## config.mk

```make
export PLATFORM = asap7
export DESIGN_NAME = wb_port_arbiter
export DESIGN_NICKNAME = d
export VERILOG_FILES = /design/src/rtl/wb_port_arbiter.sv
export SDC_FILE = /design/constraint.sdc
export NUM_CORES = 1
export LEC_CHECK = 0
export BUFFER_PORTS_ARGS = -buffer_cell BUFx2_ASAP7_75t_R
export CORE_ASPECT_RATIO = 0.8
export CORE_UTILIZATION = 50
export CORNER = TC
export DETAILED_ROUTE_END_ITERATION = 12
export PLACE_DENSITY = 0.83
export SYNTH_ARGS = -nofsm -noshare
export SYNTH_HDL_FRONTEND = slang
export SYNTH_SLANG_ARGS = --single-unit
```

## constraint.sdc

```tcl
# times in ps, capacitances in fF
create_clock -name clk -period 1280 [get_ports clk]
set_input_delay 64 -clock clk [delete_from_list [all_inputs] [get_ports clk]]
set_output_delay 64 -clock clk [all_outputs]
set_load 2 [all_outputs]
```

## src/rtl/wb_port_arbiter.sv

```systemverilog
// Round-robin arbiter sharing one register-file write port among four write-back requesters.
// A requester may hold the port for up to MAX_BURST consecutive grants by asserting lock.
// The selected write (enable, address, data, select) is registered toward the register file.
// Optional macro WB_ARB_ZERO_DROP_EN: granted writes to address 0 are consumed (wr_en stays 0).
module wb_port_arbiter #(
  parameter int unsigned WIDTH     = 32,
  parameter int unsigned AW        = 5,
  parameter int unsigned MAX_BURST = 4
) (
  input  logic             clk,
  input  logic             reset_n,
  input  logic [3:0]       req,
  input  logic [3:0]       lock,
  input  logic [AW-1:0]    addr0,
  input  logic [AW-1:0]    addr1,
  input  logic [AW-1:0]    addr2,
  input  logic [AW-1:0]    addr3,
  input  logic [WIDTH-1:0] data0,
  input  logic [WIDTH-1:0] data1,
  input  logic [WIDTH-1:0] data2,
  input  logic [WIDTH-1:0] data3,
  input  logic             stall,
  output logic [3:0]       gnt,
  output logic             wr_en,
  output logic [AW-1:0]    wr_addr,
  output logic [WIDTH-1:0] wr_data,
  output logic [1:0]       wr_sel
);

  // Wide enough to hold MAX_BURST itself, so the release-cycle increment never wraps.
  localparam int unsigned CntW = $clog2(MAX_BURST + 1);

  typedef enum logic [0:0] {StIdle, StLocked} state_e;

  state_e          state_q, state_d;
  logic [1:0]      ptr_q, ptr_d;
  logic [1:0]      owner_q, owner_d;
  logic [CntW-1:0] cnt_q, cnt_d;

  logic            gnt_vld;
  logic [1:0]      gnt_idx;
  logic [1:0]      base;
  logic            run_idle;
  logic [2:0]      pick;
  logic [AW-1:0]   sel_addr;
  logic [WIDTH-1:0] sel_data;
  logic            wr_keep;

  // Returns {found, index} of the first set request at or after base, wrapping 3 -> 0.
  function automatic logic [2:0] rr_pick(input logic [3:0] r, input logic [1:0] b);
    logic [2:0] res;
    logic [1:0] idx;
    res = 3'b000;
    for (int k = 0; k < 4; k++) begin
      idx = b + 2'(k);
      if (!res[2] && r[idx]) res = {1'b1, idx};
    end
    return res;
  endfunction

  // Grant decision and next-state for pointer, owner, burst counter and FSM.
  always_comb begin
    state_d  = state_q;
    ptr_d    = ptr_q;
    owner_d  = owner_q;
    cnt_d    = cnt_q;
    gnt_vld  = 1'b0;
    gnt_idx  = 2'd0;
    run_idle = 1'b0;
    base     = ptr_q;
    pick     = 3'b000;
    if (!stall) begin
      if (state_q == StLocked) begin
        if (req[owner_q] && lock[owner_q]) begin
          gnt_vld = 1'b1;
          gnt_idx = owner_q;
          cnt_d   = cnt_q + CntW'(1);
          if (cnt_q == CntW'(MAX_BURST - 1)) begin
            state_d = StIdle;
            ptr_d   = owner_q + 2'd1;
          end
        end else begin
          // Owner let go: release and arbitrate the others this same cycle (no bubble).
          state_d  = StIdle;
          ptr_d    = owner_q + 2'd1;
          base     = owner_q + 2'd1;
          run_idle = 1'b1;
        end
      end else begin
        run_idle = 1'b1;
      end
      if (run_idle) begin
        pick = rr_pick(req, base);
        if (pick[2]) begin
          gnt_vld = 1'b1;
          gnt_idx = pick[1:0];
          ptr_d   = pick[1:0] + 2'd1;
          if (lock[pick[1:0]]) begin
            state_d = StLocked;
            owner_d = pick[1:0];
            cnt_d   = CntW'(1);
          end
        end
      end
    end
  end

  // 4:1 write-back data/address select driven by the grant index.
  always_comb begin
    sel_addr = addr0;
    sel_data = data0;
    case (gnt_idx)
      2'd0:    begin sel_addr = addr0; sel_data = data0; end
      2'd1:    begin sel_addr = addr1; sel_data = data1; end
      2'd2:    begin sel_addr = addr2; sel_data = data2; end
      default: begin sel_addr = addr3; sel_data = data3; end
    endcase
  end

`ifdef WB_ARB_ZERO_DROP_EN
  assign wr_keep = (sel_addr != '0);
`else
  assign wr_keep = 1'b1;
`endif

  // Grant is forced low while reset is held, regardless of requests.
  assign gnt = (gnt_vld && reset_n) ? (4'b0001 << gnt_idx) : 4'b0000;

  // Arbitration state registers.
  always_ff @(posedge clk or negedge reset_n) begin
    if (!reset_n) begin
      state_q <= StIdle;
      ptr_q   <= 2'd0;
      owner_q <= 2'd0;
      cnt_q   <= '0;
    end else begin
      state_q <= state_d;
      ptr_q   <= ptr_d;
      owner_q <= owner_d;
      cnt_q   <= cnt_d;
    end
  end

  // Registered write toward the register file; payload holds when nothing is written.
  always_ff @(posedge clk or negedge reset_n) begin
    if (!reset_n) begin
      wr_en   <= 1'b0;
      wr_addr <= '0;
      wr_data <= '0;
      wr_sel  <= 2'd0;
    end else if (gnt_vld && wr_keep) begin
      wr_en   <= 1'b1;
      wr_addr <= sel_addr;
      wr_data <= sel_data;
      wr_sel  <= gnt_idx;
    end else begin
      wr_en   <= 1'b0;
    end
  end

endmodule

```

======== Word-level counts from Yosys, hierarchy flattened ========
Cells that the tools add are included.
storage, ports and cells
  bits of input ports ..................... 159
  word-level logic and storage cells ...... 97
  register bits after elaboration ......... 48
  output and inout port bits .............. 44
operators by class
  order comparisons ....................... 6
  mux-type cells .......................... 62
  add/sub/neg operators ................... 6
  reduce and logical (&&, ||, !) cells .... 10
  eq/ne operators ......................... 3
  bitwise operators ....................... 1
  shift-type cells ........................ 1
operators with widths
  kind                                                        count
  one-hot mux 32 bit (3 select lines)                         1
  two-way mux 3 bit                                           17
  two-way mux 2 bit                                           13
  two-way mux 1 bit                                           22
  less-than comparator 2 x 3 -> 1 bit, second input constant  6
  one-hot mux 5 bit (3 select lines)                          1
  binary-select mux 1 bit (select 2 bit)                      7
  adder 2 x 1 -> 2 bit, second input constant                 3
  logical AND 1 bit                                           5
  adder 2 bit, second input constant                          2
  two-way mux 4 bit                                           1
  AND reduction 4 bit                                         1
  left shift 1 x 2 -> 4 bit, first input constant             1
  adder 3 x 1 -> 3 bit, second input constant                 1
  == test 3 x 2 -> 1 bit, second input constant               1
  logical NOT 1 bit                                           3
  == test 2 x 1 -> 1 bit, second input constant               1
  == test 2 bit, second input constant                        1
  logical NOT 2 bit                                           1
  inverter 1 bit                                              1

======== Depth between registers and ports, before layout ========
Gate-level depths: netlist (run 1).
  word-level depth ........................ 31
  gate-level depth with buffers ........... 13
  gate-level depth less buffers ........... 9

======== Worst setup path after synthesis (run 1) ========
Ideal clock, no wire load.
  kind .................................... register -> output
  start ................................... reg owner_q[0]
  end ..................................... out gnt[0]
  stages on the path, launching flop included .. 13
  slack ................................... 826.3 ps
  buffers on the path ..................... 4
  data arrival time ....................... 389.7 ps
  required time ........................... 1,216.0 ps
  cells stage by stage .................... DFFASRHQNx1 -> BUFx6f -> INVx2 -> AO31x2 -> OR4x1 -> AO22x2 -> AO221x1 -> BUFx3 -> OA222x2 -> OR3x1 -> BUFx6f -> BUFx6f -> AND3x1
on the way
  cells in the longest elaborated chain, start to end .. 31
  elaborated cells on any way between the ends .. 54
  classes of those cells .................. add/sub (4); shift (1); mux (41); reduce/logical (8)
ends and longest elaborated chain
  element                                                         RTL line  text
  start: declaration                                              37        logic [1:0] owner_q, owner_d;
  start signal: assignment                                        139       owner_q <= owner_d;
  binary-select mux 1 bit (select 2 bit)                          74        if (req[owner_q] && lock[owner_q]) begin
  two-way mux 1 bit (implied by the code)                         74
  logical AND 1 bit                                               74
  two-way mux 2 bit                                               74
  two-way mux 2 bit                                               73        if (state_q == StLocked) begin
  two-way mux 2 bit                                               72        if (!stall) begin
  binary-select mux 1 bit (select 2 bit)                          56        if (!res[2] && r[idx]) res = {1'b1, idx};
  two-way mux 1 bit (implied by the code)                         56
  [... 15 more ...]                                               -
  two-way mux 3 bit                                               56
  two-way mux 3 bit                                               92        if (run_idle) begin
  two-way mux 3 bit                                               72
  two-way mux 2 bit or two-way mux 1 bit (tied branches)          94        if (pick[2]) begin
  two-way mux 2 bit or two-way mux 1 bit (tied branches)          92
  two-way mux 2 bit or two-way mux 1 bit (tied branches)          72
  left shift 1 x 2 -> 4 bit or logical AND 1 bit (tied branches)  127       assign gnt = (gnt_vld && reset_n) ? (4'b0001 << gnt_idx) : 4'b0000;
  two-way mux 4 bit *                                             127
  end: declaration                                                23        output logic [3:0] gnt,
Mark *: on every way between the ends. The rest lies on a longest branch, timed or not. The select of a mux whose other input is x is not followed.

======== Final worst setup path (run 1) ========
Same ends and word-level chain as after synthesis.

==> impl_results.md, run 1 <==
* Post-layout minimum cycle time at 691 ps
* Synth unique cells at 36
* Die width at 14.2 um
* RePlAce Congestion at 0.604
* Clock sinks at 48
* GR Overflow Total at 0
* Proportion of layout cells with a drive suffix above 1 at 0.568
* Filler instances at 647
* Seq/Total Area, Yosys at 0.304
* CTS Hold Buffers Added at 0
* Largest stage delay, worst path at 108 ps
* Leading cell type in the layout, fill and taps excluded: BUFx2
* Power Dens Cells at 4360 nW/um^2
* Final ANT Viol Nets at 0
* Register area at 18.2 um^2
* Seq pwr share at 0.240
* Fin util at 0.669
* Die area at 168 um^2
* Max-cap violation count at 0
* TritonCTS buffer count at 5
* Clock buffer depth at 2
* Reg2Reg Depth at 9
* Main synth FF type: DFFASRHQNx1
* Syn Area/Cell at 0.130 um^2
* Worst reg2reg setup slack at 676 ps
* Clock root buffer: BUFx4
* Pins over their slew limit at 0
* Number of global-route vias before repair at 5444
* Detailed Place HPWL at 1.35 mm
* Leak at 54.2 nW
* Max stage delay cell, worst path: OR3x1
* Hold Crit Start: stall
* Multi-input gate area at 35.9 um^2
* Worst VDD drop at 1150 uV
* RSZ-0062 raised after global routing: no
* Setup tns final at 0 ps
* Arr. time, crit path at 627 ps
* Max_slew headroom at 0.205
* Cell area after placement at 75.8 um^2
* Sw Pwr at 0.000141 W
* Hold Path Class: input pin to register
* Worst r2r dst: wr_data[29]
* Design area at 76.8 um^2
* DRC viols at 0
* Kind of critical path: register to output pin
* CP required at 1216 ps
* Final hold vios at 0
* Tot GR Track Use at 0.127
* Largest net degree at the start of global routing at 53
* Worst-Margin Slew at 254 ps
* Post-CTS Resized at 0
* Combinational power share at 0.673
* Cells after Synth at 459
* TritonCTS clock tree: built
* Min-Delay Path Depth at 2
* Worst-path cell chain: AND4x1 -> AO31x2 -> AOI21x1 -> AO22x2 -> AO221x1 -> OA222x2 -> OR3x1 -> AND3x1 -> BUFx2
* Global-route wire length before repair at 2.69 mm
* Core ar. at 115 um^2
* H-tree levels at 2
* Status: completed
* Routed wire per std cell at 2.37 um
* Count of final setup violators at 0
* Reg2reg start: owner_q[0]
* NumNets Final at 839
* DRT iter0 DRCs at 207
* DR vias at 5740
* Tcrit/Tclk final at 0.540
* Post-CTS Setup Repair Bufs at 0
* DRT Pass-1 Iters at 4
* Vias/cell at 7.64
* Fmax at 1.45 GHz
* Commonest non-fill, non-tap cells in the layout: BUFx2 (202), AO21x1 (56), AND2x2 (54)
* ANT cells at 0
* Num ports at 203
* CTS clk-pin slew, worst paths at 29 ps
* Detailed-route wire length at 1.78 mm
* Worst Skew at 4.20 ps
* Die H at 11.8 um
* Internal Pwr Total at 0.000194 W
* Site Rows at 35
* Sw Share at 0.420
* Port bufs at 202
* Synth Cell Area at 59.8 um^2
* Worst setup SP type: register
* Initial Util at 0.521
* Hold_ws at 25.8 ps
* CP Max Fanout at 38
* Clk pwr share at 0.087
* Ys async rst share at 1.00
* Synth Register Bits at 48
* Synth warn at 1
* Clk Latency, worst-skew pair at 59 ps
* Layout area overhead at 28.4%
* Hold endpoint: ptr_q[1]
* CP endpoint kind: output pin
[state kept, by name, indices dropped and copies added (netlist names)]
name,cells
wr_data,32
wr_addr,5
cnt_q,3
owner_q,2
ptr_q,2
wr_sel,2
state_q,1
wr_en,1
[power by group through the flow]
stage,registers [W],logic (W),clock network [W]
after floorplan,0.0000761,0.000194,0
after CTS,0.0000804,0.000223,0.0000296
after detailed placement,0.0000818,0.000222,0
after global placement,0.0000811,0.000219,0
final,0.0000804,0.000225,0.0000291
after global routing,0.0000815,0.000233,0.0000308
[through the flow]
step | power (W) | setup WS, ps | instances
floorplan | 0.000270 | 826 | 506
global placement | 0.000301 | 686 | 743
detailed placement | 0.000304 | 672 | 743
CTS | 0.000333 | 604 | 751
global route | 0.000346 | 577 | 751
finish | 0.000335 | 589 | 751
[cell usage after synthesis (2+ instances only)]
| cell type | instances | area share |
|---|---|---|
| BUFx6f | 5 | 0.012 |
| OAI21x1 | 6 | 0.012 |
| OR3x1 | 9 | 0.013 |
| OA31x2 | 23 | 0.084 |
| AO222x2 | 14 | 0.041 |
| AND4x1 | 4 | 0.0068 |
| OR5x1 | 3 | 0.0059 |
| BUFx3 | 2 | 0.0029 |
| AO221x1 | 3 | 0.0073 |
| OA21x2 | 48 | 0.082 |
| AOI221x1 | 2 | 0.0068 |
| AO22x1 | 24 | 0.053 |
| AND2x2 | 54 | 0.079 |
| DFFASRHQNx1 | 48 | 0.30 |
| BUFx2 | 33 | 0.040 |
| NOR2x1 | 8 | 0.012 |
| NAND2x1 | 9 | 0.013 |
| AO21x1 | 56 | 0.082 |
| AOI21x1 | 5 | 0.0098 |
| AOI22x1 | 2 | 0.0049 |
| INVx2 | 2 | 0.0020 |
| OR2x2 | 7 | 0.010 |
| AND3x1 | 10 | 0.015 |
| OA211x2 | 18 | 0.035 |
| INVx1 | 52 | 0.038 |
| AO32x1 | 2 | 0.0039 |
[worst max path at each step]
stage | startpoint | end | slack (ps) | depth (start not counted)
4_1_cts | owner_q[0] | gnt[0] | 604 | 9
3_5_place_dp | owner_q[0] | gnt[0] | 672 | 9
6_report | owner_q[0] | gnt[0] | 589 | 9
3_3_place_gp | owner_q[0] | gnt[0] | 686 | 9
2_1_floorplan | owner_q[0] | gnt[0] | 826 | 12
5_1_grt | owner_q[0] | gnt[0] | 577 | 9
[routing by layer]
layer	routed length, um	share of wire	track usage
M4	251	0.14	0.0310
M3	821	0.46	0.256
M7	0	0	0
M6	0	0	0
M2	558	0.31	0.280
M5	150	0.084	0.0538
[critical path, delay by kind of cell (launching register included)]
family | cells | cell delay, ps
compound gates | 5 | 226
simple gates | 3 | 203
flops | 1 | 102
buf+inv | 1 | 23
[cell type report]
class                           instances  share of cell area
Inverter                               54              0.0311
Clock buffer                            7              0.0116
Clock inverter                          1             0.00152
Tap cell                               70              0.0266
Sequential cell                        48               0.237
Tie cell                               48              0.0274
Multi-Input combinational cell        316               0.467
Timing Repair Buffer                  207               0.198
[cells by family (layout without fill, tap and decap cells)]
kind of cell	count (synthesis)	count (layout)	synth area share
compound gates	209	209	0.438
other cells	1	48	0.000731
flops	48	48	0.304
simple gates	105	105	0.156
xor+xnor	2	2	0.00536
buf+inv	94	269	0.0953
Note: power is estimated with default switching activity, not from simulation.
==> run 2: changes to the inputs <==
--- a/config.mk
+++ b/config.mk
@@ -7,10 +7,10 @@
 export LEC_CHECK = 0
 export BUFFER_PORTS_ARGS = -buffer_cell BUFx2_ASAP7_75t_R
 export CORE_ASPECT_RATIO = 0.8
-export CORE_UTILIZATION = 50
+export CORE_UTILIZATION = 45
 export CORNER = TC
 export DETAILED_ROUTE_END_ITERATION = 12
-export PLACE_DENSITY = 0.83
+export PLACE_DENSITY = 0.79
 export SYNTH_ARGS = -nofsm -noshare
 export SYNTH_HDL_FRONTEND = slang
 export SYNTH_SLANG_ARGS = --single-unit
==> constraint.sdc (replaced) <==
# times in ps, capacitances in fF
create_clock -name clk -period 610 [get_ports clk]
set_input_delay 30.5 -clock clk [delete_from_list [all_inputs] [get_ports clk]]
set_output_delay 30.5 -clock clk [all_outputs]
set_load 2 [all_outputs]
==> run 2 against run 1 <==
Combinational power grew 110%. Global-route usage shrank 1.4 points. Via count shrank 1.4%. Sequential power grew 110%. First-iteration DRC count shrank 13%. Die area grew 9.4%. Total power grew 110%. Critical path type unchanged. Critical endpoint unchanged. Highest routed layer is now M6.
==> impl_results.md, run 2 (synthesis results as in run 1) <==
* Status: completed
* Worst reg2reg setup slack at 84 ps
* Max reg flops at 32
* Fin util at 0.601
* Final ANT Viol Nets at 0
* Largest net degree at the start of global routing at 53
* Tot GR Track Use at 0.113
* Clk Latency, worst-skew pair at 58 ps
* TritonCTS clock tree: built
* Combinational power share at 0.681
* Largest registers: wr_data (32), wr_addr (5), cnt_q (3)
* DR vias at 5661
* Clk pwr share at 0.077
* DRT iter0 DRCs at 180
* Die width at 14.9 um
* Biggest register: wr_data
* Reg2Reg Depth at 11
* Sw Pwr at 0.000291 W
* Layout area overhead at 29.1%
* Detailed Place HPWL at 1.35 mm
* Routed wire per std cell at 2.32 um
* Worst setup SP type: register
* Worst-Margin Slew at 177 ps
* Sw Share at 0.418
* Leak at 54.7 nW
* NumNets Final at 843
* Die H at 12.3 um
* Post-layout minimum cycle time at 584 ps
* Proportion of layout cells with a drive suffix above 1 at 0.570
* Clock root buffer: BUFx4
* Max-cap violation count at 0
* Worst Skew at 2.92 ps
* GR Overflow Total at 0
* Max_slew headroom at 0.446
* Filler instances at 696
* Port bufs at 202
* Site Rows at 37
* Reg2reg start: owner_q[0]
* Global-route wire length before repair at 2.66 mm
* Number of global-route vias before repair at 5267
* Fmax at 1.71 GHz
* Worst VDD drop at 2540 uV
* Seq pwr share at 0.242
* Num ports at 203
* CP required at 580 ps
* # placed instances at 750
* RePlAce Congestion at 0.596
* Power Dens Cells at 9020 nW/um^2
* Clock sinks at 48
* Die area at 183 um^2
* TritonCTS buffer count at 5
* Post-CTS Setup Repair Bufs at 0
* Hold Path Class: input pin to asynchronous set/reset pin
* Pins over their slew limit at 0
* RSZ-0062 raised after global routing: no
* Arr. time, crit path at 554 ps
* DRT Pass-1 Iters at 4
* CP endpoint kind: output pin
* Vias/cell at 7.47
* Count of final setup violators at 0
* Setup tns final at 0 ps
* ANT cells at 0
* CP Max Fanout at 23
* Commonest non-fill, non-tap cells in the layout: BUFx2 (203), AO21x1 (56), AND2x2 (54)
* Kind of critical path: register to output pin
* DRC viols at 0
* Final hold vios at 0
* Worst r2r dst: wr_addr[0]
* CTS clk-pin slew, worst paths at 28 ps
* Leading cell type in the layout, fill and taps excluded: BUFx2
* Core ar. at 128 um^2
* Detailed-route wire length at 1.76 mm
* Internal Pwr Total at 0.000406 W
* Finished Layout Cells at 758
* Clock buffer depth at 2
* Total power at 0.000696 W
* Initial Util at 0.466
* H-tree levels at 2
* Tcrit/Tclk final at 0.958
-- run 2: cell count changes in the layout (fill, tap and decap cells not counted) --
cell	delta
BUFx2	+1
INVx4	+1
BUFx8	-1
BUFx6f	+3
INVx6	-1
-- run 2: worst max-delay path, cell delays in order, from the launching register on --
cell and delay (ps):
DFFASRHQNx1 100, AND4x1 46, AO31x2 36, AOI21x1 32
AO221x1 47, AOI21x1 29, OA222x2 40, OR3x1 61
BUFx6f 41, AND3x1 28, BUFx2 22
-- run 2: power groups by stage --
stage | clock [W] | combinational (W) | sequential (W)
after floorplan | 0 | 0.000407 | 0.000160
after global placement | 0 | 0.000464 | 0.000171
after detailed placement | 0 | 0.000471 | 0.000171
after CTS | 0.0000543 | 0.000472 | 0.000169
after global routing | 0.0000574 | 0.000494 | 0.000171
final | 0.0000536 | 0.000474 | 0.000169
-- run 2: timing repair --
action / 4_1_cts / 5_1_grt
gates resized for setup: 0 / 0
hold buffers: 1 / 0
endpoints found under the hold margin: 1 / 0
-- run 2: layout make-up --
type                    instances  area, um^2  area share
multi-input cells             316        35.9       0.465
flip-flops and latches         48        18.2       0.236
repair buffers                211        15.7       0.203
inverters                      54        2.39      0.0310
well taps                      74        2.16      0.0280
tie cells                      48        2.10      0.0272
clock buffers                   6       0.714     0.00926
clock inverters                 1      0.0875     0.00113
-- run 2: metrics by stage --
stage / setup slack, ps / hold slack (ps) / cell area, um^2
finish: 25.8 / 3.12 / 77.2
global route: 11.4 / 5.75 / 77.2
CTS: 33.6 / 7.89 / 77.2
detailed placement: 99.9 / 60.0 / 76.3
global placement: 111 / 59.7 / 76.3
floorplan: 182 / 9.34 / 61.9
-- run 2: per-layer routing --
metal	track usage	up-vias	wire length (um)
M4	0.0390	124	268
M5	0.0458	2	125
M1	-	2060	-
M3	0.212	544	762
M6	0	0	1
M2	0.261	2931	603
M7	0	-	0
-- run 2: worst max path at each step --
stage | startpoint | slack, ps | end
finish | owner_q[0] | 26 | gnt[0]
global route | owner_q[0] | 11 | gnt[0]
CTS | owner_q[0] | 34 | gnt[0]
detailed placement | owner_q[0] | 100 | wr_data[25]
global placement | owner_q[0] | 111 | gnt[0]
floorplan | owner_q[0] | 182 | wr_data[10]
==> run 3: changes to the inputs <==
--- a/config.mk
+++ b/config.mk
@@ -11,6 +11,7 @@
 export CORNER = TC
 export DETAILED_ROUTE_END_ITERATION = 12
 export PLACE_DENSITY = 0.79
+export RECOVER_POWER = 25
 export SYNTH_ARGS = -nofsm -noshare
 export SYNTH_HDL_FRONTEND = slang
 export SYNTH_SLANG_ARGS = --single-unit
==> run 3 against run 2 <==
Die area unchanged. Final area is essentially flat. Cell count is the same. Clock power about the same. Clock skew unchanged. Register-to-register slack barely moved. Via count about the same. Total power barely moved. Largest cell class unchanged. Largest power group unchanged. Highest routed layer unchanged.
==> impl_results.md, run 3 (synthesis results as in run 1) <==
* Critical Path Start: owner_q[0]
* Core ar. at 128 um^2
* Biggest register: wr_data
* DR vias at 5663
* Global-route wire length before repair at 2.66 mm
* Leak at 54.7 nW
* Clock sinks at 48
* Max_slew headroom at 0.226
* Worst-Margin Slew at 248 ps
* DRT iter0 DRCs at 180
* Number of global-route vias before repair at 5267
* Clk Latency, worst-skew pair at 58 ps
* Detailed Place HPWL at 1.35 mm
* Vias/cell at 7.47
* Final ANT Viol Nets at 0
* Max reg flops at 32
* DRT Pass-1 Iters at 4
* Site Rows at 37
* CP Max Fanout at 23
* Largest net degree at the start of global routing at 53
* H-tree levels at 2
* Reg2reg start: owner_q[0]
* Filler instances at 697
* Num ports at 203
* Die area at 183 um^2
* Hold endpoint: ptr_q[1]
* M4 WL post-DR at 268 um
* Tcrit/Tclk final at 0.958
* Proportion of layout cells with a drive suffix above 1 at 0.570
* Largest registers: wr_data (32), wr_addr (5), cnt_q (3)
* Port bufs at 202
* Post-CTS Setup Repair Bufs at 0
* Max-cap violation count at 0
* Post-layout minimum cycle time at 585 ps
* GR Overflow Total at 0
* Post-place setup slack at 99.9 ps
* Worst setup SP type: register
* Status: completed
* Setup tns final at 0 ps
* Clock buffer depth at 2
* DRC viols at 0
* Worst Skew at 2.92 ps
* RSZ-0062 raised after global routing: no
* Arr. time, crit path at 554 ps
* Worst VDD drop at 2540 uV
* ANT cells at 0
* Hold Path Class: input pin to register
* Detailed-route wire length at 1.76 mm
* Worst setup margin at 25.3 ps
* CTS clk-pin slew, worst paths at 26 ps
* # placed instances at 750
* Worst r2r dst: wr_addr[0]
* Count of final setup violators at 0
* Pins over their slew limit at 0
* Hold Crit Start: stall
* Routed wire per std cell at 2.32 um
* Largest stage delay, worst path at 100 ps
* Reg2Reg Depth at 11
* RePlAce Congestion at 0.596
* Die width at 14.9 um
* TritonCTS buffer count at 5
* Tot GR Track Use at 0.113
* Worst-path cell chain: AND4x1 -> AO31x2 -> AOI21x1 -> AO221x1 -> AOI21x1 -> OA222x2 -> OR3x1 -> BUFx6f -> AND3x1 -> BUFx2
* Die H at 12.3 um
* Total power at 0.000696 W
* Power Dens Cells at 9020 nW/um^2
* Layout area overhead at 29.0%
* Kind of critical path: register to output pin
* Max stage delay cell, worst path: DFFASRHQNx1
* CP endpoint kind: output pin
* TritonCTS clock tree: built
* NumNets Final at 843
* Crit path top cell by count: AOI21x1
* Routed wl M3 at 762 um
* Final hold vios at 0
* Initial Util at 0.466
* Finished Layout Cells at 758
* CP required at 580 ps
* Worst reg2reg setup slack at 84 ps
* Fmax at 1.71 GHz
* Wl on M2 at 602 um
* Commonest non-fill, non-tap cells in the layout: BUFx2 (204), AO21x1 (56), AND2x2 (54)
* Min-Delay Path Depth at 3
* Leading cell type in the layout, fill and taps excluded: BUFx2
* Clock root buffer: BUFx4
-- run 3: cell type report --
cell class | count | area [um^2] | area share
multi-input combinational | 316 | 35.9 | 0.465
sequential | 48 | 18.2 | 0.236
timing repair buffer | 211 | 15.7 | 0.203
inverter | 54 | 2.39 | 0.0310
tap | 74 | 2.16 | 0.0280
tie | 48 | 2.10 | 0.0272
clock buffer | 6 | 0.714 | 0.00926
clock inverter | 1 | 0.0875 | 0.00113
-- run 3: worst max path at each step --
stage             endpoint  depth (start not counted)
2_1_floorplan  wr_data[10]                         13
6_report            gnt[0]                         10
5_1_grt             gnt[0]                         10
4_1_cts             gnt[0]                         10
3_3_place_gp        gnt[0]                         10
3_5_place_dp   wr_data[25]                         11
-- run 3: critical path: cells and delay by family (launching register included) --
family	cells	cell delay (ps)
AO/OA/AOI/OAI	5	184
AND/OR/NAND/NOR	3	135
flip-flops	1	100
buffers and inverters	2	64
-- run 3: per-stage QoR --
| stage | util | area (um^2) | hold WS [ps] |
|---|---|---|---|
| after floorplan | - | 61.9 | 9.34 |
| after global placement | 0.594 | 76.3 | 59.7 |
| after detailed placement | 0.594 | 76.3 | 60.0 |
| after CTS | 0.601 | 77.2 | 7.89 |
| after global routing | 0.601 | 77.2 | 6.77 |
| final | 0.601 | 77.2 | 9.04 |
-- run 3: power breakdown --
| part | switching (W) | internal [W] | total (W) |
|---|---|---|---|
| combinational | 0.000234 | 0.000240 | 0.000474 |
| clock | 0.0000310 | 0.0000226 | 0.0000536 |
| sequential | 0.0000258 | 0.000143 | 0.000169 |
| total | 0.000291 | 0.000406 | 0.000696 |
-- run 3: what timing repair did --
item,CTS,global route
hold buffers,1,0
resized for setup,0,0
hold endpoints to repair,1,0
-- run 3: layer usage --
| layer | vias up | GRT usage | part of all wire |
|---|---|---|---|
| M1 | 2060 | - | - |
| M2 | 2931 | 0.261 | 0.34 |
| M3 | 546 | 0.212 | 0.43 |
| M4 | 124 | 0.0390 | 0.15 |
| M5 | 2 | 0.0458 | 0.071 |
| M6 | 0 | 0 | 0.00057 |
| M7 | - | 0 | 0 |
